This run uses the ASAP7 PDK with modified .lib files. The gates' delay, capacitance and power values were changed, so the results differ from those of the original ASAP7. The other PDK files (.lef, .gds, wire RC) are unchanged.

File: src/rtl/spi_slave_if.sv
// Bus bundle for spi_slave: firmware-side TX/RX words plus the SPI pad signals.
// The o_TX_Underrun flag is present only when SPI_SLAVE_UNDERRUN_EN is defined.
interface spi_slave_if;
    logic [1:0]  i_spi_mode;
    logic [3:0]  i_data_length;
    logic [15:0] i_TX_Data;
    logic        i_TX_DV;
    logic        o_TX_Ready;
    logic        o_RX_DV;
    logic [15:0] o_RX_Data;
    logic        i_SPI_Clk;
    logic        i_SPI_CS_n;
    logic        i_SPI_MOSI;
    logic        o_SPI_MISO;
    logic        o_SPI_MISO_En;
    logic        o_dbg_state;
`ifdef SPI_SLAVE_UNDERRUN_EN
    logic        o_TX_Underrun;
`endif

    // TX handshake: i_TX_DV is a one-cycle write strobe; the word is taken only when
    // o_TX_Ready=1 in that same cycle. RX: o_RX_DV pulses for one cycle with o_RX_Data valid.
    modport slave (
        input  i_spi_mode, i_data_length, i_TX_Data, i_TX_DV,
        input  i_SPI_Clk, i_SPI_CS_n, i_SPI_MOSI,
`ifdef SPI_SLAVE_UNDERRUN_EN
        output o_TX_Underrun,
`endif
        output o_TX_Ready, o_RX_DV, o_RX_Data, o_SPI_MISO, o_SPI_MISO_En, o_dbg_state
    );

    modport master (
        output i_spi_mode, i_data_length, i_TX_Data, i_TX_DV,
        output i_SPI_Clk, i_SPI_CS_n, i_SPI_MOSI,
`ifdef SPI_SLAVE_UNDERRUN_EN
        input  o_TX_Underrun,
`endif
        input  o_TX_Ready, o_RX_DV, o_RX_Data, o_SPI_MISO, o_SPI_MISO_En, o_dbg_state
    );
endinterface

File: src/rtl/spi_slave.sv
// Oversampling SPI responder, modes 0-3, 4..16-bit words, single-entry TX buffer.
// Define SPI_SLAVE_UNDERRUN_EN to add the sticky o_TX_Underrun flag.
module spi_slave #(
    parameter int SYNC_STAGES = 2
) (
    input  logic        i_Clk,
    input  logic        i_Rst_L,
    spi_slave_if.slave  bus
);

    typedef enum logic {
        ST_IDLE   = 1'b0,
        ST_ACTIVE = 1'b1
    } state_t;

    state_t r_state;
    state_t w_state_next;

    logic [SYNC_STAGES-1:0] r_sclk_sync;
    logic [SYNC_STAGES-1:0] r_cs_sync;
    logic [SYNC_STAGES-1:0] r_mosi_sync;
    logic                   r_sclk_d;
    logic                   r_cs_d;

    logic        w_sclk;
    logic        w_cs;
    logic        w_mosi;
    logic        w_sclk_rise;
    logic        w_sclk_fall;
    logic        w_lead;
    logic        w_trail;
    logic        w_sample;
    logic        w_shift;
    logic        w_cs_fall;
    logic        w_cs_rise;
    logic        w_start;
    logic        w_stop;
    logic        w_word_done;
    logic        w_consume;
    logic        w_tx_accept;
    logic [15:0] w_tx_load;
    logic [15:0] w_rx_word;

    logic [1:0]  r_mode;
    logic [3:0]  r_len;
    logic [3:0]  r_rx_cnt;
    logic [3:0]  r_tx_cnt;
    logic [15:0] r_rx_shift;
    logic [15:0] r_tx_shift;
    logic [15:0] r_tx_buf;
    logic        r_tx_full;
    logic        r_rx_dv;
    logic [15:0] r_rx_data;
    logic        r_miso;
    logic        r_hold;

    // Newest sample enters bit 0; the oldest (fully synchronised) sample is the MSB.
    always_ff @(posedge i_Clk) begin
        if (!i_Rst_L) begin
            r_sclk_sync <= '0;
            r_cs_sync   <= '1;
            r_mosi_sync <= '0;
            r_sclk_d    <= 1'b0;
            r_cs_d      <= 1'b1;
        end else begin
            r_sclk_sync <= {r_sclk_sync[SYNC_STAGES-2:0], bus.i_SPI_Clk};
            r_cs_sync   <= {r_cs_sync[SYNC_STAGES-2:0], bus.i_SPI_CS_n};
            r_mosi_sync <= {r_mosi_sync[SYNC_STAGES-2:0], bus.i_SPI_MOSI};
            r_sclk_d    <= w_sclk;
            r_cs_d      <= w_cs;
        end
    end

    assign w_sclk = r_sclk_sync[SYNC_STAGES-1];
    assign w_cs   = r_cs_sync[SYNC_STAGES-1];
    assign w_mosi = r_mosi_sync[SYNC_STAGES-1];

    assign w_sclk_rise = w_sclk & ~r_sclk_d;
    assign w_sclk_fall = ~w_sclk & r_sclk_d;
    assign w_cs_fall   = r_cs_d & ~w_cs;
    assign w_cs_rise   = ~r_cs_d & w_cs;

    // Leading edge leaves the CPOL idle level; CPHA picks which edge samples.
    assign w_lead   = r_mode[1] ? w_sclk_fall : w_sclk_rise;
    assign w_trail  = r_mode[1] ? w_sclk_rise : w_sclk_fall;
    assign w_sample = (r_state == ST_ACTIVE) & (r_mode[0] ? w_trail : w_lead);
    assign w_shift  = (r_state == ST_ACTIVE) & (r_mode[0] ? w_lead : w_trail);

    always_ff @(posedge i_Clk) begin
        if (!i_Rst_L) begin
            r_state <= ST_IDLE;
        end else begin
            r_state <= w_state_next;
        end
    end

    always_comb begin
        w_state_next = r_state;
        w_start      = 1'b0;
        w_stop       = 1'b0;
        case (r_state)
            ST_IDLE: begin
                if (w_cs_fall) begin
                    w_state_next = ST_ACTIVE;
                    w_start      = 1'b1;
                end
            end
            ST_ACTIVE: begin
                if (w_cs_rise) begin
                    w_state_next = ST_IDLE;
                    w_stop       = 1'b1;
                end
            end
            default: w_state_next = ST_IDLE;
        endcase
    end

    assign w_word_done = w_sample & (r_rx_cnt == 4'd0) & ~w_stop;
    assign w_consume   = w_start | w_word_done;
    assign w_tx_accept = bus.i_TX_DV & ~r_tx_full;
    assign w_tx_load   = r_tx_full ? r_tx_buf : 16'h0000;
    assign w_rx_word   = {r_rx_shift[15:1], w_mosi};

    always_ff @(posedge i_Clk) begin
        if (!i_Rst_L) begin
            r_tx_buf  <= 16'h0000;
            r_tx_full <= 1'b0;
        end else if (w_tx_accept) begin
            r_tx_buf  <= bus.i_TX_Data;
            r_tx_full <= 1'b1;
        end else if (w_consume) begin
            r_tx_full <= 1'b0;
        end
    end

    always_ff @(posedge i_Clk) begin
        if (!i_Rst_L) begin
            r_mode     <= 2'd0;
            r_len      <= 4'd15;
            r_rx_cnt   <= 4'd15;
            r_tx_cnt   <= 4'd15;
            r_rx_shift <= 16'h0000;
            r_tx_shift <= 16'h0000;
            r_rx_dv    <= 1'b0;
            r_rx_data  <= 16'h0000;
            r_miso     <= 1'b0;
            r_hold     <= 1'b0;
        end else begin
            r_rx_dv <= 1'b0;
            if (w_start) begin
                r_mode     <= bus.i_spi_mode;
                r_len      <= bus.i_data_length;
                r_rx_cnt   <= bus.i_data_length;
                r_tx_cnt   <= bus.i_data_length;
                r_tx_shift <= w_tx_load;
                r_rx_shift <= 16'h0000;
                r_hold     <= 1'b0;
                r_miso     <= bus.i_spi_mode[0] ? 1'b0 : w_tx_load[bus.i_data_length];
            end else if (w_stop) begin
                r_miso <= 1'b0;
                r_hold <= 1'b0;
            end else if (w_sample) begin
                if (r_rx_cnt == 4'd0) begin
                    r_rx_dv    <= 1'b1;
                    r_rx_data  <= w_rx_word;
                    r_rx_cnt   <= r_len;
                    r_tx_cnt   <= r_len;
                    r_tx_shift <= w_tx_load;
                    r_rx_shift <= 16'h0000;
                    // CPHA=0: next MSB goes out now; the trailing edge that closes
                    // the finished word must then leave it in place.
                    if (!r_mode[0]) begin
                        r_miso <= w_tx_load[r_len];
                        r_hold <= 1'b1;
                    end
                end else begin
                    r_rx_shift[r_rx_cnt] <= w_mosi;
                    r_rx_cnt             <= r_rx_cnt - 4'd1;
                end
            end else if (w_shift) begin
                if (r_mode[0]) begin
                    r_miso   <= r_tx_shift[r_tx_cnt];
                    r_tx_cnt <= r_tx_cnt - 4'd1;
                end else if (r_hold) begin
                    r_hold <= 1'b0;
                end else if (r_tx_cnt != 4'd0) begin
                    r_miso   <= r_tx_shift[r_tx_cnt - 4'd1];
                    r_tx_cnt <= r_tx_cnt - 4'd1;
                end
            end
        end
    end

`ifdef SPI_SLAVE_UNDERRUN_EN
    logic r_underrun;

    always_ff @(posedge i_Clk) begin
        if (!i_Rst_L) begin
            r_underrun <= 1'b0;
        end else if (w_consume && !r_tx_full) begin
            r_underrun <= 1'b1;
        end else if (w_tx_accept) begin
            r_underrun <= 1'b0;
        end
    end

    assign bus.o_TX_Underrun = r_underrun;
`endif

    assign bus.o_TX_Ready    = ~r_tx_full;
    assign bus.o_RX_DV       = r_rx_dv;
    assign bus.o_RX_Data     = r_rx_data;
    assign bus.o_SPI_MISO    = r_miso;
    assign bus.o_SPI_MISO_En = (r_state == ST_ACTIVE);
    assign bus.o_dbg_state   = r_state;

endmodule
File: src/flat_wrapper.sv
// flat-port wrapper written by rule: the top's interface ports become plain ports
module spi_slave_flat 
#(
    parameter int SYNC_STAGES = 2
)
  (i_Clk, i_Rst_L, bus_i_spi_mode, bus_i_data_length, bus_i_TX_Data, bus_i_TX_DV, bus_i_SPI_Clk, bus_i_SPI_CS_n, bus_i_SPI_MOSI, bus_o_TX_Ready, bus_o_RX_DV, bus_o_RX_Data, bus_o_SPI_MISO, bus_o_SPI_MISO_En, bus_o_dbg_state);
  spi_slave_if bus_i ();
  input  logic i_Clk;
  input  logic i_Rst_L;
  input wire logic [$bits(bus_i.i_spi_mode)-1:0] bus_i_spi_mode;
  input wire logic [$bits(bus_i.i_data_length)-1:0] bus_i_data_length;
  input wire logic [$bits(bus_i.i_TX_Data)-1:0] bus_i_TX_Data;
  input wire logic [$bits(bus_i.i_TX_DV)-1:0] bus_i_TX_DV;
  input wire logic [$bits(bus_i.i_SPI_Clk)-1:0] bus_i_SPI_Clk;
  input wire logic [$bits(bus_i.i_SPI_CS_n)-1:0] bus_i_SPI_CS_n;
  input wire logic [$bits(bus_i.i_SPI_MOSI)-1:0] bus_i_SPI_MOSI;
  output wire logic [$bits(bus_i.o_TX_Ready)-1:0] bus_o_TX_Ready;
  output wire logic [$bits(bus_i.o_RX_DV)-1:0] bus_o_RX_DV;
  output wire logic [$bits(bus_i.o_RX_Data)-1:0] bus_o_RX_Data;
  output wire logic [$bits(bus_i.o_SPI_MISO)-1:0] bus_o_SPI_MISO;
  output wire logic [$bits(bus_i.o_SPI_MISO_En)-1:0] bus_o_SPI_MISO_En;
  output wire logic [$bits(bus_i.o_dbg_state)-1:0] bus_o_dbg_state;
  assign bus_i.i_spi_mode = bus_i_spi_mode;
  assign bus_i.i_data_length = bus_i_data_length;
  assign bus_i.i_TX_Data = bus_i_TX_Data;
  assign bus_i.i_TX_DV = bus_i_TX_DV;
  assign bus_i.i_SPI_Clk = bus_i_SPI_Clk;
  assign bus_i.i_SPI_CS_n = bus_i_SPI_CS_n;
  assign bus_i.i_SPI_MOSI = bus_i_SPI_MOSI;
  assign bus_o_TX_Ready = bus_i.o_TX_Ready;
  assign bus_o_RX_DV = bus_i.o_RX_DV;
  assign bus_o_RX_Data = bus_i.o_RX_Data;
  assign bus_o_SPI_MISO = bus_i.o_SPI_MISO;
  assign bus_o_SPI_MISO_En = bus_i.o_SPI_MISO_En;
  assign bus_o_dbg_state = bus_i.o_dbg_state;
  spi_slave #(.SYNC_STAGES(SYNC_STAGES)) u_core (.i_Clk(i_Clk), .i_Rst_L(i_Rst_L), .bus(bus_i));
endmodule
File: config.mk
export PLATFORM = asap7
export DESIGN_NAME = spi_slave_flat
export DESIGN_NICKNAME = d
export VERILOG_FILES = /design/src/rtl/spi_slave_if.sv /design/src/rtl/spi_slave.sv /design/src/flat_wrapper.sv
export SDC_FILE = /design/constraint.sdc
export NUM_CORES = 1
export LEC_CHECK = 0
export ABC_CLOCK_PERIOD_IN_PS = 595
export BC_NLDM_LIB_FILES = /design/modified/asap7sc7p5t_AO_RVT_FF_nldm_211120.lib /design/modified/asap7sc7p5t_INVBUF_RVT_FF_nldm_220122.lib /design/modified/asap7sc7p5t_OA_RVT_FF_nldm_211120.lib /design/modified/asap7sc7p5t_SIMPLE_RVT_FF_nldm_211120.lib /design/modified/asap7sc7p5t_SEQ_RVT_FF_nldm_220123.lib
export BUFFER_PORTS_ARGS = -buffer_cell BUFx4_ASAP7_75t_R
export CAP_MARGIN = 20
export CORE_UTILIZATION = 60
export CORNER = BC
export DETAILED_ROUTE_END_ITERATION = 6
export GPL_TIMING_DRIVEN = 0
export HOLD_SLACK_MARGIN = 8.0
export PLACE_DENSITY = 0.82
export SETUP_SLACK_MARGIN = 15.0
export SLEW_MARGIN = 20
export SYNTH_ARGS = -nofsm -noshare
export SYNTH_HDL_FRONTEND = slang
export SYNTH_SLANG_ARGS = --single-unit
File: constraint.sdc
# times in ps, capacitances in fF
create_clock -name i_Clk -period 595 [get_ports i_Clk]
set_input_delay 29.75 -clock i_Clk [delete_from_list [all_inputs] [get_ports i_Clk]]
set_output_delay 29.75 -clock i_Clk [all_outputs]
set_load 1 [all_outputs]
File: asap7_excerpts/config.mk
# From asap7/config.mk (excerpt)
# A value set with ?= is a default, which the design's own settings replace.
export DONT_USE_CELLS          = *x1p*_ASAP7* *xp*_ASAP7*
export DONT_USE_CELLS          += SDF* ICG*
export MIN_ROUTING_LAYER       ?= M2
export MIN_CLK_ROUTING_LAYER   ?= M4
export MAX_ROUTING_LAYER       ?= M7
File: asap7_excerpts/tech.lef
# From asap7/lef/asap7_tech_1x_201209.lef (excerpt)
LAYER M2
  TYPE ROUTING ;
  DIRECTION HORIZONTAL ;
  WIDTH 0.018 ;
  PITCH 0.045 0.036 ;
END M2
LAYER M3
  TYPE ROUTING ;
  DIRECTION VERTICAL ;
  PITCH 0.036 ;
  WIDTH 0.018 ;
END M3
LAYER M4
  TYPE ROUTING ;
  DIRECTION HORIZONTAL ;
  PITCH 0.048 ;
  WIDTH 0.024 ;
END M4
LAYER M5
  TYPE ROUTING ;
  DIRECTION VERTICAL ;
  PITCH 0.048 ;
  WIDTH 0.024 ;
END M5
LAYER M6
  TYPE ROUTING ;
  DIRECTION HORIZONTAL ;
  PITCH 0.064 ;
  WIDTH 0.032 ;
END M6
LAYER M7
  TYPE ROUTING ;
  DIRECTION VERTICAL ;
  PITCH 0.064 ;
  WIDTH 0.032 ;
  TYPE ROUTING ;
  DIRECTION VERTICAL ;
END M7
# From asap7/lef/asap7sc7p5t_28_R_1x_220121a.lef (excerpt)
SITE asap7sc7p5t
  CLASS CORE ;
  SIZE 0.054 BY 0.270 ;
END asap7sc7p5t
File: asap7_excerpts/setRC.tcl
# From asap7/setRC.tcl (excerpt)
# kohm/um and fF/um, for estimates until the routed wires are extracted.
set_layer_rc -layer M2 -resistance 4.62311E-02 -capacitance 1.84542E-01
set_layer_rc -layer M3 -resistance 3.63251E-02 -capacitance 1.53955E-01
set_layer_rc -layer M4 -resistance 2.03083E-02 -capacitance 1.89434E-01
set_layer_rc -layer M5 -resistance 1.93005E-02 -capacitance 1.71593E-01
set_layer_rc -layer M6 -resistance 1.18619E-02 -capacitance 1.76146E-01
set_layer_rc -layer M7 -resistance 1.25311E-02 -capacitance 1.47030E-01
set_wire_rc -signal -resistance 3.23151E-02 -capacitance 1.73323E-01
set_wire_rc -clock -resistance 5.13971E-02 -capacitance 1.44549E-01
File: asap7_excerpts/modified/cells.lib
/* modified .lib: these are not the original PDK's values */
/* An excerpt, not the whole library; the values are the modified ones that the flow read. Cells:
   for some kinds of gate, the type with the most total area after synthesis (run 1). Some cells of
   the worst setup path after synthesis (run 1) are included. Some of that path's arcs have their
   delay table, with only the index points near the path's slews and loads. Further tables are
   examples, with their first few index points only. Units and nominal conditions, the same in each
   file, are given once. Other cells, attributes and tables are omitted. */
/* /design/modified/asap7sc7p5t_AO_RVT_FF_nldm_211120.lib (modified) */
library (asap7sc7p5t_AO_RVT_FF_nldm_211120) {
  delay_model : table_lookup;
  capacitive_load_unit (1,ff);
  leakage_power_unit : "1pW";
  time_unit : "1ps";
  voltage_unit : "1V";
  nom_voltage : 0.77;
  lu_table_template (delay_template_7x7_x1) {
    variable_1 : input_net_transition;
    variable_2 : total_output_net_capacitance;
  }
  cell (AO21x1_ASAP7_75t_R) {
    area : 0.08748;
    leakage_power () {
      value : 72.1733;
    }
    pin (Y) {
      direction : output;
      function : "(A1 * A2) + (B)";
      timing () {
        related_pin : "A1";
        timing_sense : positive_unate;
        timing_type : combinational;
        cell_rise (delay_template_7x7_x1) {
          index_1 ("5, 10, 20");
          index_2 ("0.72, 1.44");
          values ( \
            "11.198, 13.2638", \
            "11.9953, 14.0645", \
            "13.3155, 15.4225" \
          );
        }
      }
    }
    pin (A1) {
      direction : input;
      capacitance : 0.75641;
    }
    pin (A2) {
      direction : input;
      capacitance : 0.773691;
    }
    pin (B) {
      direction : input;
      capacitance : 0.774045;
    }
  }
}
/* /design/modified/asap7sc7p5t_INVBUF_RVT_FF_nldm_220122.lib (modified) */
library (asap7sc7p5t_INVBUF_RVT_FF_nldm_211120) {
  lu_table_template (delay_template_7x7_x1) {
    variable_1 : input_net_transition;
    variable_2 : total_output_net_capacitance;
  }
  cell (BUFx12f_ASAP7_75t_R) {
    area : 0.26244;
    pin (Y) {
      direction : output;
      function : "A";
      timing () {
        related_pin : "A";
        timing_sense : positive_unate;
        timing_type : combinational;
        cell_fall (delay_template_7x7_x1) {
          index_1 ("5, 10");
          index_2 ("5.76, 11.52");
          values ( \
            "11.8844, 13.5789", \
            "13.4392, 15.1349" \
          );
        }
      }
    }
    pin (A) {
      direction : input;
      capacitance : 2.47166;
    }
  }
  cell (BUFx2_ASAP7_75t_R) {
    area : 0.0729;
    leakage_power () {
      value : 133.077;
    }
    pin (Y) {
      direction : output;
      function : "A";
    }
    pin (A) {
      direction : input;
      capacitance : 0.54819;
    }
  }
  cell (INVx1_ASAP7_75t_R) {
    area : 0.04374;
    leakage_power () {
      value : 49.9028;
    }
    pin (Y) {
      direction : output;
      function : "!A";
      timing () {
        related_pin : "A";
        timing_sense : negative_unate;
        timing_type : combinational;
        cell_rise (delay_template_7x7_x1) {
          index_1 ("5, 10");
          index_2 ("0.72, 1.44, 2.88");
          values ( \
            "4.42733, 6.11076, 9.4072", \
            "5.68724, 7.54427, 10.8259" \
          );
        }
      }
    }
    pin (A) {
      direction : input;
      capacitance : 0.779436;
    }
  }
}
/* /design/modified/asap7sc7p5t_OA_RVT_FF_nldm_211120.lib (modified) */
library (asap7sc7p5t_OA_RVT_FF_nldm_211120) {
  lu_table_template (delay_template_7x7_x1) {
    variable_1 : input_net_transition;
    variable_2 : total_output_net_capacitance;
  }
  power_lut_template (power_template_7x7_x1) {
    variable_1 : input_transition_time;
    variable_2 : total_output_net_capacitance;
  }
  cell (OA211x2_ASAP7_75t_R) {
    area : 0.11664;
    leakage_power () {
      value : 127.449;
    }
    pin (Y) {
      direction : output;
      function : "(A1 * B * C) + (A2 * B * C)";
      internal_power () {
        related_pin : "C";
        when : "(!A1 * A2 * B)";
        rise_power (power_template_7x7_x1) {
          index_1 ("5, 10, 20");
          index_2 ("1.44, 2.88, 5.76");
          values ( \
            "0.258802, 0.265568, 0.275981", \
            "0.256402, 0.262939, 0.273442", \
            "0.253423, 0.258945, 0.262166" \
          );
        }
      }
    }
    pin (A1) {
      direction : input;
      capacitance : 0.719751;
    }
    pin (A2) {
      direction : input;
      capacitance : 0.758657;
    }
    pin (B) {
      direction : input;
      capacitance : 0.581233;
    }
    pin (C) {
      direction : input;
      capacitance : 0.594857;
    }
  }
  cell (OA21x2_ASAP7_75t_R) {
    area : 0.10206;
    pin (Y) {
      direction : output;
      function : "(A1 * B) + (A2 * B)";
      timing () {
        related_pin : "A2";
        timing_sense : positive_unate;
        timing_type : combinational;
        cell_rise (delay_template_7x7_x1) {
          index_1 ("10, 20");
          index_2 ("1.44, 2.88");
          values ( \
            "10.7852, 12.4355", \
            "12.5572, 14.2033" \
          );
        }
      }
    }
    pin (A1) {
      direction : input;
      capacitance : 0.822415;
    }
    pin (A2) {
      direction : input;
      capacitance : 0.862492;
    }
    pin (B) {
      direction : input;
      capacitance : 0.846307;
    }
  }
}
/* /design/modified/asap7sc7p5t_SIMPLE_RVT_FF_nldm_211120.lib (modified) */
library (asap7sc7p5t_SIMPLE_RVT_FF_nldm_250407) {
  lu_table_template (delay_template_7x7) {
    variable_1 : input_net_transition;
    variable_2 : total_output_net_capacitance;
  }
  power_lut_template (power_template_7x7) {
    variable_1 : input_transition_time;
    variable_2 : total_output_net_capacitance;
  }
  cell (AND2x4_ASAP7_75t_R) {
    area : 0.1458;
    pin (Y) {
      direction : output;
      function : "(A * B)";
      timing () {
        related_pin : "B";
        timing_sense : positive_unate;
        timing_type : combinational;
        cell_fall (delay_template_7x7) {
          index_1 ("10, 20, 40");
          index_2 ("5.76, 11.52");
          values ( \
            "12.4389, 15.178", \
            "14.6896, 17.4411", \
            "18.1328, 20.966" \
          );
        }
      }
    }
    pin (A) {
      direction : input;
      capacitance : 1.24112;
    }
    pin (B) {
      direction : input;
      capacitance : 1.19603;
    }
  }
  cell (AND3x1_ASAP7_75t_R) {
    area : 0.08748;
    cell_leakage_power : 82.5373;
    leakage_power () {
      value : 82.5373;
    }
    pin (Y) {
      direction : output;
      function : "(A * B * C)";
    }
    pin (A) {
      direction : input;
      capacitance : 0.718654;
    }
    pin (B) {
      direction : input;
      capacitance : 0.673692;
    }
    pin (C) {
      direction : input;
      capacitance : 0.709959;
    }
  }
  cell (NAND2x1_ASAP7_75t_R) {
    area : 0.08748;
    cell_leakage_power : 78.1344;
    leakage_power () {
      value : 78.1344;
    }
    pin (Y) {
      direction : output;
      function : "(!A) + (!B)";
      internal_power () {
        related_pin : "B";
        rise_power (power_template_7x7) {
          index_1 ("5, 10, 20");
          index_2 ("0.72, 1.44, 2.88");
          values ( \
            "0.305611, 0.334131, 0.360227", \
            "0.278735, 0.303479, 0.332261", \
            "0.269234, 0.284037, 0.303896" \
          );
        }
      }
    }
    pin (A) {
      direction : input;
      capacitance : 1.53215;
    }
    pin (B) {
      direction : input;
      capacitance : 1.53438;
    }
  }
  cell (NAND2x2_ASAP7_75t_R) {
    area : 0.1458;
    pin (Y) {
      direction : output;
      function : "(!A) + (!B)";
      timing () {
        related_pin : "B";
        timing_sense : negative_unate;
        timing_type : combinational;
        cell_rise (delay_template_7x7) {
          index_1 ("5, 10, 20");
          index_2 ("2.88, 5.76, 11.52, 23.04");
          values ( \
            "8.27364, 12.1844, 19.7644, 34.7486", \
            "9.84106, 13.7705, 21.401, 36.4384", \
            "12.7055, 17.0696, 24.7254, 39.8024" \
          );
        }
      }
    }
    pin (A) {
      direction : input;
      capacitance : 2.98071;
    }
    pin (B) {
      direction : input;
      capacitance : 3.1549;
    }
  }
  cell (NOR2x1_ASAP7_75t_R) {
    area : 0.08748;
    cell_leakage_power : 60.0935;
    leakage_power () {
      value : 60.0935;
    }
    pin (Y) {
      direction : output;
      function : "(!A * !B)";
    }
    pin (A) {
      direction : input;
      capacitance : 1.38359;
    }
    pin (B) {
      direction : input;
      capacitance : 1.40232;
    }
  }
  cell (NOR2x2_ASAP7_75t_R) {
    area : 0.1458;
    pin (Y) {
      direction : output;
      function : "(!A * !B)";
      timing () {
        related_pin : "B";
        timing_sense : negative_unate;
        timing_type : combinational;
        cell_fall (delay_template_7x7) {
          index_1 ("5, 10");
          index_2 ("1.44, 2.88, 5.76");
          values ( \
            "5.34, 7.01429, 10.1853", \
            "6.55842, 8.35992, 11.5677" \
          );
        }
      }
    }
    pin (A) {
      direction : input;
      capacitance : 2.67755;
    }
    pin (B) {
      direction : input;
      capacitance : 2.82776;
    }
  }
  cell (OR3x1_ASAP7_75t_R) {
    area : 0.08748;
    cell_leakage_power : 81.5435;
    leakage_power () {
      value : 81.5435;
    }
    pin (Y) {
      direction : output;
      function : "(A) + (B) + (C)";
    }
    pin (A) {
      direction : input;
      capacitance : 0.719065;
    }
    pin (B) {
      direction : input;
      capacitance : 0.674506;
    }
    pin (C) {
      direction : input;
      capacitance : 0.710895;
    }
  }
  cell (OR4x2_ASAP7_75t_R) {
    area : 0.11664;
    pin (Y) {
      direction : output;
      function : "(A) + (B) + (C) + (D)";
      timing () {
        related_pin : "D";
        timing_sense : positive_unate;
        timing_type : combinational;
        cell_fall (delay_template_7x7) {
          index_1 ("10, 20");
          index_2 ("2.88, 5.76, 11.52");
          values ( \
            "42.827, 49.1153, 59.4193", \
            "44.5849, 50.8776, 61.1894" \
          );
        }
      }
    }
    pin (A) {
      direction : input;
      capacitance : 0.722648;
    }
    pin (B) {
      direction : input;
      capacitance : 0.675367;
    }
    pin (C) {
      direction : input;
      capacitance : 0.672851;
    }
    pin (D) {
      direction : input;
      capacitance : 0.692687;
    }
  }
  cell (XNOR2x2_ASAP7_75t_R) {
    area : 0.16038;
    cell_leakage_power : 209.936;
    leakage_power () {
      value : 209.936;
    }
    pin (Y) {
      direction : output;
      function : "(A * B) + (!A * !B)";
    }
    pin (A) {
      direction : input;
      capacitance : 1.33116;
    }
    pin (B) {
      direction : input;
      capacitance : 1.24764;
    }
  }
  cell (XOR2x2_ASAP7_75t_R) {
    area : 0.16038;
    pin (Y) {
      direction : output;
      function : "(A * !B) + (!A * B)";
      timing () {
        related_pin : "B";
        timing_sense : non_unate;
        timing_type : combinational;
        cell_fall (delay_template_7x7) {
          index_1 ("20, 40, 80");
          index_2 ("1.44, 2.88");
          values ( \
            "25.414, 28.3478", \
            "29.8851, 32.8852", \
            "36.5737, 39.726" \
          );
        }
      }
    }
    pin (A) {
      direction : input;
      capacitance : 1.22487;
    }
    pin (B) {
      direction : input;
      capacitance : 1.33054;
    }
  }
}
/* /design/modified/asap7sc7p5t_SEQ_RVT_FF_nldm_220123.lib (modified) */
library (asap7sc7p5t_SEQ_RVT_FF_nldm_220123) {
  lu_table_template (delay_template_7x7) {
    variable_1 : input_net_transition;
    variable_2 : total_output_net_capacitance;
  }
  power_lut_template (passive_power_template_7x1) {
    variable_1 : input_transition_time;
  }
  cell (DFFHQNx1_ASAP7_75t_R) {
    area : 0.2916;
    leakage_power () {
      value : 183.852;
    }
    pin (QN) {
      direction : output;
      function : "IQN";
      timing () {
        related_pin : "CLK";
        timing_sense : non_unate;
        timing_type : rising_edge;
        cell_rise (delay_template_7x7) {
          index_1 ("5, 10");
          index_2 ("2.88, 5.76, 11.52");
          values ( \
            "52.3155, 63.5289, 83.1576", \
            "54.2088, 65.4474, 85.0923" \
          );
        }
      }
    }
    pin (CLK) {
      direction : input;
      capacitance : 0.689053;
      internal_power () {
        when : "(!D * !QN)";
        fall_power (passive_power_template_7x1) {
          index_1 ("5, 10");
          values ( \
            "0.802932, 0.796451" \
          );
        }
      }
    }
    pin (D) {
      direction : input;
      capacitance : 0.820182;
    }
    ff (IQN,IQNN) {
      clocked_on : "CLK";
      next_state : "!D";
    }
  }
}
(results with the modified .lib)
Use of the excerpt's cells after synthesis (run 1)
Cells by type: DFFHQNx1 (number 90, area 26.244 µm²); OA211x2 (number 63, area 7.348 µm²); NAND2x1 (number 73, area 6.386 µm²); AO21x1 (number 49, area 4.287 µm²); OA21x2 (number 36, area 3.674 µm²); OR3x1 (number 41, area 3.587 µm²); BUFx2 (number 49, area 3.572 µm²); INVx1 (number 75, area 3.280 µm²); NOR2x1 (number 33, area 2.887 µm²); AND3x1 (number 19, area 1.662 µm²); NOR2x2 (number 10, area 1.458 µm²); XNOR2x2 (number 2, area 0.321 µm²); XOR2x2 (number 2, area 0.321 µm²); BUFx12f (number 1, area 0.262 µm²); AND2x4 (number 1, area 0.146 µm²); NAND2x2 (number 1, area 0.146 µm²); OR4x2 (number 1, area 0.117 µm²); types not in the excerpt (18) (number 71, area 8.092 µm²); total (number 617, area 73.789 µm²).

Cell delays on the worst setup path before layout (run 1)
Ideal clock, no wire load.

Path type: register to register. Clock arrival at the launching flip-flop: 0.0 ps.

Arc by arc: DFFHQNx1 (arc CLK -> QN, edge in and out rise -> rise, input slew 0.0 ps, load capacitance 5.57 fF, arc delay 60.9 ps); XOR2x2 (arc B -> Y, edge in and out rise -> fall, input slew 50.3 ps, load capacitance 1.39 fF, arc delay 31.5 ps); OR4x2 (arc D -> Y, edge in and out fall -> fall, input slew 10.6 ps, load capacitance 4.84 fF, arc delay 47.2 ps); AND2x4 (arc B -> Y, edge in and out fall -> fall, input slew 25.4 ps, load capacitance 9.29 fF, arc delay 17.3 ps); OR2x6 (arc A -> Y, edge in and out fall -> fall, input slew 11.2 ps, load capacitance 2.47 fF, arc delay 23.6 ps); BUFx12f (arc A -> Y, edge in and out fall -> fall, input slew 9.3 ps, load capacitance 9.51 fF, arc delay 14.3 ps); NAND2x2 (arc B -> Y, edge in and out fall -> rise, input slew 8.1 ps, load capacitance 7.30 fF, arc delay 15.2 ps); BUFx6f (arc A -> Y, edge in and out rise -> rise, input slew 34.0 ps, load capacitance 8.62 fF, arc delay 20.3 ps); OA21x2 (arc A2 -> Y, edge in and out rise -> rise, input slew 12.3 ps, load capacitance 2.83 fF, arc delay 12.8 ps); NOR2x2 (arc B -> Y, edge in and out rise -> fall, input slew 8.5 ps, load capacitance 0.82 fF, arc delay 5.4 ps).

Arrival time: 248.6 ps. Data required time: 580.7 ps. Setup slack: 332.1 ps.

(results with the modified .lib)
==> results of run 1 <==
[how the worst min path moves through the flow]
stage	to	slack, ps	cells after the start
5_1_grt	u_core.r_sclk_sync[0]$_SDFF_PN0_	9	4
2_1_floorplan	u_core.r_mosi_sync[0]$_SDFF_PN0_	27	1
6_report	u_core.r_len[1]$_SDFFE_PN1P_	10	4
3_3_place_gp	u_core.r_cs_sync[1]$_SDFF_PN1_	40	1
4_1_cts	u_core.r_cs_sync[0]$_SDFF_PN1_	9	3
3_5_place_dp	u_core.r_cs_sync[1]$_SDFF_PN1_	40	1
[power by group through the flow]
stage / combinational [mW] / sequential [mW] / clock (mW)
finish: 0.0960 / 0.264 / 0.160
CTS: 0.0952 / 0.264 / 0.160
global placement: 0.0887 / 0.274 / 0
global route: 0.0992 / 0.265 / 0.167
detailed placement: 0.0898 / 0.274 / 0
floorplan: 0.0757 / 0.273 / 0
[area by class of cell]
type	instances	area share [%]
Multi-Input combinational cell	398	46.4
Sequential cell	90	30.5
Timing Repair Buffer	89	9.12
Buffer	54	4.92
Inverter	75	3.81
Tap cell	80	2.71
Clock buffer	11	1.47
Clock inverter	5	1.07
[cells in the mapped netlist]
master	n	area, um^2
OA31x2	1	0.219
OA21x2	36	3.67
BUFx2	49	3.57
OR3x1	41	3.59
OR2x2	3	0.262
OAI22x1	1	0.146
AO221x1	5	0.729
BUFx12f	1	0.262
BUFx3	3	0.262
OAI21x1	8	0.933
XOR2x2	2	0.321
OA211x2	63	7.35
AOI21x1	14	1.63
AND2x4	1	0.146
OR4x2	1	0.117
NOR2x1	33	2.89
AND5x1	1	0.117
XNOR2x1	1	0.175
AO21x1	49	4.29
AND2x2	18	1.57
DFFHQNx1	90	26.2
NOR2x2	10	1.46
INVx1	75	3.28
OR4x1	4	0.408
AOI22x1	1	0.146
XNOR2x2	2	0.321
BUFx6f	1	0.146
OA33x2	1	0.146
NAND2x2	1	0.146
NAND2x1	73	6.39
AND3x1	19	1.66
OR2x6	1	0.175
OA22x2	3	0.437
AND4x1	4	0.408
AOI211x1	1	0.175
[per-stage QoR]
stage / utilization, % / total power [mW] / instance area (um^2)
6_report: 72.4 / 0.520 / 86.2
3_5_place_dp: 68.0 / 0.364 / 80.9
2_1_floorplan: - / 0.349 / 73.8
5_1_grt: 72.4 / 0.531 / 86.2
3_3_place_gp: 68.0 / 0.363 / 80.9
4_1_cts: 72.4 / 0.519 / 86.1
[worst reg2reg max path: stages (launching register included)]
cell      delay (ps)
DFFHQNx1          70
XNOR2x1           30
OR4x1             52
AND2x4            22
OR2x6             27
BUFx12f           14
BUFx2             30
NAND2x1           14
OA211x2           14
[cells by family (layout without fill, tap and decap cells)]
logic type / after synthesis / in the layout / share of synthesized area [%]
AOI/OAI and AO/OA: 183 / 183 / 26.9
xor gates and xnor gates: 5 / 5 / 1.11
DFF: 90 / 90 / 35.6
buffers and inverters: 129 / 234 / 10.2
and+or+nand+nor: 210 / 210 / 26.2
[layer usage]
metal  global-route usage, %  vias up  wire, um
M7                         0        -         0
M6                         0        0         0
M5                      2.62        0        31
M4                      2.99       35       144
M3                      24.3      351       804
M2                      25.1     3054       557
M1                         -     2271         -
[repair_timing]
action,in CTS,in global routing
hold endpoints to repair,22,1
hold buffers,41,1
resized for setup,0,0
[flip-flops by register name, indices dropped and copies added (netlist names)]
signal                    cells
u_core.bus.o_SPI_MISO         1
u_core.r_rx_shift            15
u_core.r_len                  4
u_core.r_tx_full              1
u_core.r_cs_sync              2
u_core.bus.o_RX_Data         16
u_core.r_sclk_d               1
u_core.r_rx_cnt               4
u_core.r_hold                 1
u_core.r_tx_cnt               4
u_core.bus.o_SPI_MISO_En      1
u_core.r_mode                 2
u_core.r_tx_buf              16
u_core.r_tx_shift            16
u_core.r_sclk_sync            2
u_core.bus.o_RX_DV            1
u_core.r_mosi_sync            2
u_core.r_cs_d                 1
==> flow_summary.yaml, run 1 <==
outcome:
  status: "complete, no violations"
detailed_routing:
  via_per_inst: 7.12
  drtAntennaViolNets: 0
  dr.pass1.iters: 4
  post_drt_wl_per_cell_um: 1.92
  drc_errors: 0
  totalWireLength_mm: 1.54
  vias: 5711
  drt-initial-drc-count: 135
logic_synthesis:
  syn-num-nets: 645
  syn_avg_cell_area_um2: 0.120
  ys_ff_latch: 90
  yosysSeqAreaShare_pct: 35.6
  syn_inst: 617
  yosys_warnings: 1
  synthesis.area_um2: 73.8
  synth_cell_type_count: 35
timing:
  skew_ps: 4.80
  timing.hold.ws_ps: 10.2
  timing.final.hold_violations: 0
  min_period_over_period_pct: 46.9
  final.setup.tns_ps: 0
  slew_headroom_pct: 78.4
  worst_slack_ps: 316
  setup_viol: 0
  rsz0062_at_grt: "false"
  fin_crit_ps: 279
  fmax_mhz: 3590
  worst_pin_slew_ps: 69.2
  drv_slew: 0
cells_and_area:
  multi_input_area_um2: 40.0
  area_growth_pct: 16.8
  nFillCells: 644
  layout_commonest_cell: "BUFx2"
  regArea_um2: 26.2
  final_cell_mix: "BUFx2 (91), DFFHQNx1 (90), INVx1 (75)"
  drive_gt1_share_pct: 41.8
  fin_nets: 745
  final-instance-count-excl-fill: 802
  n_antenna_cell: 0
clock_tree:
  clockBufferDepth: 2
  htreeDepth: 3
  clock_latency_ps: 50
  path_clk_slew_ps: 26
  cts_made_buffers: 9
  post-cts-setup-buffers: 0
  cts_tree: "built"
  clock-sinks: 90
  clockRootBuffer: "BUFx4"
critical_path:
  crit_path_end: "u_core.bus.o_RX_Data[14]$_SDFFE_PN0P_"
  crit_type: "register to register"
  start_kind: "register"
  path_depth: 8
  r2r_cells: 8
  path_cells: "XNOR2x1 -> OR4x1 -> AND2x4 -> OR2x6 -> BUFx12f -> BUFx2 -> NAND2x1 -> OA211x2"
  cpPeakStageDelay_ps: 70
  startpoint: "u_core.r_mode[0]$_SDFFE_PN0P_"
  critPathCaptureType: "register"
  r2r-start: "u_core.r_mode[0]$_SDFFE_PN0P_"
  r2r_slack_ps: 316
  crit_buf_inv: 2
  crit_slowest_cell: "DFFHQNx1"
  path_max_fanout: 10
  crit_arrival_ps: 320
  rr_endpoint: "u_core.bus.o_RX_Data[14]$_SDFFE_PN0P_"
  path_delay_family: "simple AND/OR/NAND/NOR gates"
  crit_required_ps: 636
floorplanning:
  rows: 40
  coreArea_um2: 119
  start_util_pct: 62.0
  die_area_um2: 171
  die_h_um: 13.1
  ios: 49
  dieWidth_um: 13.1
placed_design:
  place_inst: 744
  gp_congestion: 0.597
  pre_cts_ws_ps: 316
  portBuffers: 47
  dpl.hpwl_mm: 1.16
pwr:
  p_leak_nw: 72.7
  pwr-share-comb_pct: 18.5
  intPower_mw: 0.359
  ir_worst_vdd_uv: 3970
  p_sw_share_pct: 31.0
  switchingPower_mw: 0.161
  p_clk_share_pct: 30.7
  seq_power_share_pct: 50.8
  power_density_nw_per_um2: 6040
grt:
  grt_start_max_net_pins: 16
  grt_pass1_wl_mm: 2.47
  grt_util_all_layers_pct: 11.3
  grt_pass1_vias: 5257
  overflow: 0
min_path:
  hp-class: "primary input to register"
  hp-start: "bus_i_data_length[1]"
run:
  max_cap_violations: 0
Note: power is estimated with default switching activity, not from simulation.
==> inputs of run 2 (changes only) <==
--- a/config.mk
+++ b/config.mk
@@ -5,7 +5,8 @@
 export SDC_FILE = /design/constraint.sdc
 export NUM_CORES = 1
 export LEC_CHECK = 0
-export ABC_CLOCK_PERIOD_IN_PS = 595
+export ABC_AREA = 1
+export ABC_CLOCK_PERIOD_IN_PS = 260
 export BC_NLDM_LIB_FILES = /design/modified/asap7sc7p5t_AO_RVT_FF_nldm_211120.lib /design/modified/asap7sc7p5t_INVBUF_RVT_FF_nldm_220122.lib /design/modified/asap7sc7p5t_OA_RVT_FF_nldm_211120.lib /design/modified/asap7sc7p5t_SIMPLE_RVT_FF_nldm_211120.lib /design/modified/asap7sc7p5t_SEQ_RVT_FF_nldm_220123.lib
 export BUFFER_PORTS_ARGS = -buffer_cell BUFx4_ASAP7_75t_R
 export CAP_MARGIN = 20
==> constraint.sdc (replaced) <==
# times in ps, capacitances in fF
create_clock -name i_Clk -period 260 [get_ports i_Clk]
set_input_delay 13 -clock i_Clk [delete_from_list [all_inputs] [get_ports i_Clk]]
set_output_delay 13 -clock i_Clk [all_outputs]
set_load 1 [all_outputs]
(results with the modified .lib)
==> run 2 against run 1 <==
Worst setup slack worse by 290 ps. Non-clock buffer count up 20. Highest routed layer unchanged. Largest power group unchanged. Via count up 1.0%. Die area up 1.2%. Largest cell class unchanged. Worst hold slack worse by 0.072 ps.
==> flow_summary.yaml, run 2 <==
floorplanning:
  dieWidth_um: 13.2
  rows: 41
  die_h_um: 13.2
  start_util_pct: 60.7
  coreArea_um2: 123
  die_area_um2: 173
  ios: 49
logic_synthesis:
  ys_top_cells_by_count: "DFFHQNx1 (90), OA21x2 (83), INVx1 (74)"
  syn_avg_cell_area_um2: 0.119
  synth_cell_type_count: 23
  ys.flop_type: "DFFHQNx1"
  async_reset_ff_share_pct: 0
  synthesis.area_um2: 74.8
  yosysMostFrequentCell: "DFFHQNx1"
  yosys_warnings: 1
  ys_ff_latch: 90
  synthTopCellsByArea: "DFFHQNx1 (35%), OA21x2 (11%), NOR2x1 (8.4%)"
  synth_top_area_share_pct: 35.1
  syn_inst: 630
  synth_area_leader_cell: "DFFHQNx1"
  syn-num-nets: 658
  yosysSeqAreaShare_pct: 35.1
detailed_routing:
  vias: 5768
  drtAntennaViolNets: 0
  totalWireLength_mm: 1.58
  drt-initial-drc-count: 106
  post_drt_wl_per_cell_um: 1.87
  dr.pass1.iters: 4
  via_per_inst: 6.83
  drc_errors: 0
grt:
  overflow: 0
  grt_start_max_net_pins: 16
  grt_pass1_vias: 5446
  grt_util_all_layers_pct: 11.4
  grt_pass1_wl_mm: 2.60
min_path:
  hp-class: "primary input to register"
timing:
  drv_slew: 0
  slew_headroom_pct: 76.9
  fin_crit_ps: 236
  worst_pin_slew_ps: 73.9
  final.setup.tns_ps: 0
  timing.final.hold_violations: 0
  skew_ps: 4.54
  fmax_mhz: 4240
  rsz0062_at_grt: "false"
  setup_viol: 0
  min_period_over_period_pct: 90.8
cells_and_area:
  final_cell_mix: "BUFx2 (113), DFFHQNx1 (89), OA21x2 (83)"
  layout_commonest_cell: "BUFx2"
  n_antenna_cell: 0
  regArea_um2: 26.3
  area_growth_pct: 19.0
  fin_nets: 785
  multi_input_area_um2: 41.6
  post-route-util_pct: 72.3
  drive_gt1_share_pct: 42.5
  nFillCells: 590
critical_path:
  path_max_fanout: 10
  crit_arrival_ps: 277
  crit_slowest_cell: "DFFHQNx2"
  crit_required_ps: 300
  r2r_slack_ps: 24
  start_kind: "register"
  path_cells: "XOR2x1 -> NOR2x1 -> OAI21x1 -> INVx2 -> AND3x1 -> BUFx6f -> NOR2x2 -> BUFx4f -> AOI21x1 -> OA21x2"
  cpPeakStageDelay_ps: 63
  crit_type: "register to register"
  critPathCaptureType: "register"
clock_tree:
  htreeDepth: 3
  clock-sinks: 90
  clockRootBuffer: "BUFx4"
  cts_tree: "built"
  clockBufferDepth: 2
  path_clk_slew_ps: 24
  cts_made_buffers: 9
  clock_latency_ps: 50
placed_design:
  gp_congestion: 0.522
  portBuffers: 45
  dpl.hpwl_mm: 1.12
run:
  max_cap_violations: 0
pwr:
  p_leak_nw: 72.5
  power_density_nw_per_um2: 13800
  ir_worst_vdd_uv: 8140
outcome:
  status: "complete, no violations"
## run 2: cell count changes in the layout (fill, tap and decap cells not counted), sizes merged, moves of 5 or more
cell   before  now
AND2       19   44
AND3       19   34
AO21       49   42
AO221       5    0
AOI21      14   50
BUF       154  173
NAND2      74   21
NOR2       43   73
OA21       36   83
OA211      63   11
OAI21       8   44
OAI22       1    8
OR3        41    0
OR4         5    0
## run 2: worst paths after layout
path | from | to | cells past startpoint
hold reg to reg | u_core.r_cs_sync[0]$_SDFF_PN1_ | u_core.r_cs_sync[1]$_SDFF_PN1_ | 1
hold / removal | bus_i_data_length[0] | u_core.r_len[0]$_SDFFE_PN1P_ | 4
setup / recovery | u_core.r_mode[0]$_SDFFE_PN0P_ | u_core.r_tx_shift[14]$_SDFFE_PN0P_ | 10
setup reg to reg | u_core.r_mode[0]$_SDFFE_PN0P_ | u_core.r_tx_shift[14]$_SDFFE_PN0P_ | 10
## run 2: cell families after synthesis
group,after synthesis,share of synthesized area (%)
compound gates,238,34.2
simple gates,177,21.0
buf+inv,123,9.30
flops,90,35.1
xor+xnor,2,0.448
## run 2: per-stage QoR
step           worst slack, ps  power, mW  cells  area [um^2]  hold slack [ps]
3_3_place_gp              18.1      0.877    757         81.8             26.5
2_1_floorplan             31.7      0.845    630         74.8             10.2
6_report                  23.9       1.23    844         89.0             10.2
3_5_place_dp              16.0      0.879    757         81.8             26.7
4_1_cts                   16.8       1.23    843         88.9             9.42
5_1_grt                   17.7       1.26    844         89.0             8.46
## run 2: worst max-delay path, delay by kind of cell (launching register included)
| family | cells | cell delay [ps] |
|---|---|---|
| compound gates | 3 | 30 |
| buf+inv | 3 | 51 |
| flops | 1 | 63 |
| xor+xnor | 1 | 30 |
| simple gates | 3 | 45 |
## run 2: cell type report
class	instances	share of cell area, %
timing repair buffer	116	11.0
buffer	47	4.08
sequential	90	29.5
clock inverter	6	1.10
clock buffer	10	1.16
multi-input combinational	417	46.7
inverter	76	3.77
tap	82	2.69
## run 2: layer usage
layer  wire, um  global-route usage, %
M2          597                   26.4
M6            0                      0
M5           29                   2.54
M4          169                   3.13
M3          785                   23.2
M7            0                      0
## run 2: repair_timing
action | in CTS | in global routing
hold endpoints to repair | 40 | 0
resized for setup | 0 | 2
hold buffers | 70 | 0
endpoints found under the setup margin | 0 | 11
setup buffers | 0 | 1
## run 2: power by group
part           leakage [nW]  internal [mW]  switching (mW)
clock network          1.86          0.108           0.240
registers              17.4          0.597          0.0192
logic                  53.3          0.118           0.149
==> inputs of run 3 (changes only) <==
--- a/config.mk
+++ b/config.mk
@@ -10,12 +10,11 @@
 export BC_NLDM_LIB_FILES = /design/modified/asap7sc7p5t_AO_RVT_FF_nldm_211120.lib /design/modified/asap7sc7p5t_INVBUF_RVT_FF_nldm_220122.lib /design/modified/asap7sc7p5t_OA_RVT_FF_nldm_211120.lib /design/modified/asap7sc7p5t_SIMPLE_RVT_FF_nldm_211120.lib /design/modified/asap7sc7p5t_SEQ_RVT_FF_nldm_220123.lib
 export BUFFER_PORTS_ARGS = -buffer_cell BUFx4_ASAP7_75t_R
 export CAP_MARGIN = 20
-export CORE_UTILIZATION = 60
+export CORE_UTILIZATION = 23
 export CORNER = BC
 export DETAILED_ROUTE_END_ITERATION = 6
 export GPL_TIMING_DRIVEN = 0
 export HOLD_SLACK_MARGIN = 8.0
-export PLACE_DENSITY = 0.82
 export SETUP_SLACK_MARGIN = 15.0
 export SLEW_MARGIN = 20
 export SYNTH_ARGS = -nofsm -noshare
(results with the modified .lib)
==> run 3 against run 2 <==
Critical path depth is the same. Largest power group unchanged. Core utilization shrank 44 points. Die area grew 130%. Register-to-register slack gained 3 ps. Sequential cell count is the same. Worst setup slack gained 3.3 ps. Worst hold slack gained 0.051 ps. Wire length grew 0.76%. Critical path type unchanged. Cell area grew 2.1%. Sequential power is essentially flat. Global-route usage shrank 6.4 points.
==> flow_summary.yaml, run 3 (synthesized netlist as in run 2, its figures left out) <==
outcome:
  status: "complete, no violations"
detailed_routing:
  route.m3.wl_um: 771
  drt-m2-wl_um: 689
  dr.pass1.iters: 4
  totalWireLength_mm: 1.59
  via_per_inst: 6.20
  drt-initial-drc-count: 106
  vias: 5577
  wl_m4_um: 84
  drc_errors: 0
  post_drt_wl_per_cell_um: 1.77
  drtAntennaViolNets: 0
placed_design:
  gp_congestion: 0.557
  portBuffers: 45
  dpl.hpwl_mm: 1.23
cells_and_area:
  post-route-util_pct: 28.4
  area_growth_pct: 21.5
  n_antenna_cell: 0
  drive_gt1_share_pct: 42.9
  final_cell_mix: "BUFx2 (118), DFFHQNx1 (89), OA21x2 (83)"
  fin_nets: 790
  layout_commonest_cell: "BUFx2"
  nFillCells: 1489
timing:
  setup_viol: 0
  slew_headroom_pct: 76.1
  fin_crit_ps: 233
  min_period_over_period_pct: 89.5
  skew_ps: 4.06
  final.setup.tns_ps: 0
  drv_slew: 0
  rsz0062_at_grt: "false"
  fmax_mhz: 4300
  worst_pin_slew_ps: 76.4
  timing.final.hold_violations: 0
clock_tree:
  cts_made_buffers: 9
  clock_latency_ps: 51
  path_clk_slew_ps: 25
  htreeDepth: 3
  cts_tree: "built"
  clockBufferDepth: 2
  clockRootBuffer: "BUFx4"
  clock-sinks: 90
pwr:
  ir_worst_vdd_uv: 3520
  p_leak_nw: 73.3
  power_density_nw_per_um2: 13900
critical_path:
  path_max_fanout: 10
  crit_arrival_ps: 275
  critPathCaptureType: "register"
  start_kind: "register"
  crit_type: "register to register"
  crit_required_ps: 302
floorplanning:
  start_util_pct: 23.3
  coreArea_um2: 320
  die_area_um2: 401
  dieWidth_um: 20.0
  die_h_um: 20.0
  ios: 49
  rows: 66
grt:
  grt_util_m2_pct: 11.5
  grt_pass1_wl_mm: 2.56
  grt_pass1_vias: 5148
  m4_usage_pct: 1.17
  grt_start_max_net_pins: 16
  grt_most_used_layer: "M2"
  overflow: 0
  grt_util_all_layers_pct: 4.97
  grtUsagem3_pct: 9.84
min_path:
  hp-class: "primary input to register"
run:
  max_cap_violations: 0
[run 3: changes by cell type in the layout (fill, tap and decap cells not counted)]
cell / delta
INVx6: +2
BUFx12: +2
CKINVDCx5p33: -1
BUFx2: +5
INVx4: -2
BUFx3: +1
BUFx5: -1
BUFx4f: -1
[run 3: timing repair]
| item | in CTS | in global routing |
|---|---|---|
| endpoints found under the hold margin | 41 | 3 |
| gates resized for setup | 0 | 1 |
| hold buffers | 72 | 3 |
| setup endpoints to repair | 0 | 9 |
| setup buffers | 0 | 1 |
[run 3: critical path, cell delays in order, from the launching register on]
cell	delay (ps)
DFFHQNx2	63
XOR2x1	30
NOR2x1	16
OAI21x1	8
INVx2	12
AND3x1	16
BUFx6f	15
NOR2x2	12
BUFx3	27
AOI21x1	11
OA21x2	11
[run 3: cell type report]
type	instances	area (um^2)	share of cell area, %
Inverter	76	3.35	3.69
Clock inverter	5	0.714	0.786
Sequential cell	90	26.3	28.9
Buffer	47	3.60	3.96
Clock buffer	11	1.39	1.52
Multi-Input combinational cell	417	41.6	45.8
Timing Repair Buffer	121	10.1	11.2
Tap cell	132	3.85	4.23
[run 3: worst paths after layout]
kind                                         start                            endpoint  slack (ps)  cells after the start
setup / recovery     u_core.r_mode[0]$_SDFFE_PN0P_  u_core.r_tx_shift[13]$_SDFFE_PN0P_          27                     10
hold / removal                   bus_i_TX_Data[10]    u_core.r_tx_buf[10]$_SDFFE_PN0P_          10                      6
setup reg to reg     u_core.r_mode[0]$_SDFFE_PN0P_  u_core.r_tx_shift[13]$_SDFFE_PN0P_          27                     10
hold reg to reg   u_core.r_mosi_sync[0]$_SDFF_PN0_    u_core.r_mosi_sync[1]$_SDFF_PN0_          38                      1
[run 3: power breakdown]
group / switching (mW) / leakage (nW) / internal [mW] / total (mW)
Sequential: 0.0186 / 17.4 / 0.597 / 0.616
Combinational: 0.148 / 53.5 / 0.120 / 0.267
Clock: 0.242 / 2.36 / 0.141 / 0.383
Total: 0.408 / 73.3 / 0.858 / 1.27
[run 3: through the flow]
step	hold slack, ps	instance area (um^2)	cells	total power, mW	setup WS (ps)
after floorplan	10.2	74.8	630	0.845	31.7
after global placement	26.6	83.2	807	0.882	17.0
after CTS	8.83	90.6	895	1.27	19.7
final	10.2	90.9	899	1.27	27.2
after global routing	8.18	90.9	899	1.30	19.0
after detailed placement	26.6	83.2	807	0.882	16.9
[run 3: metal layers]
| layer | up-vias | share of wire, % |
|---|---|---|
| M1 | 2328 | - |
| M2 | 2996 | 43 |
| M3 | 207 | 48 |
| M4 | 46 | 5.3 |
| M5 | 0 | 3.0 |
| M6 | 0 | 0 |
| M7 | - | 0 |
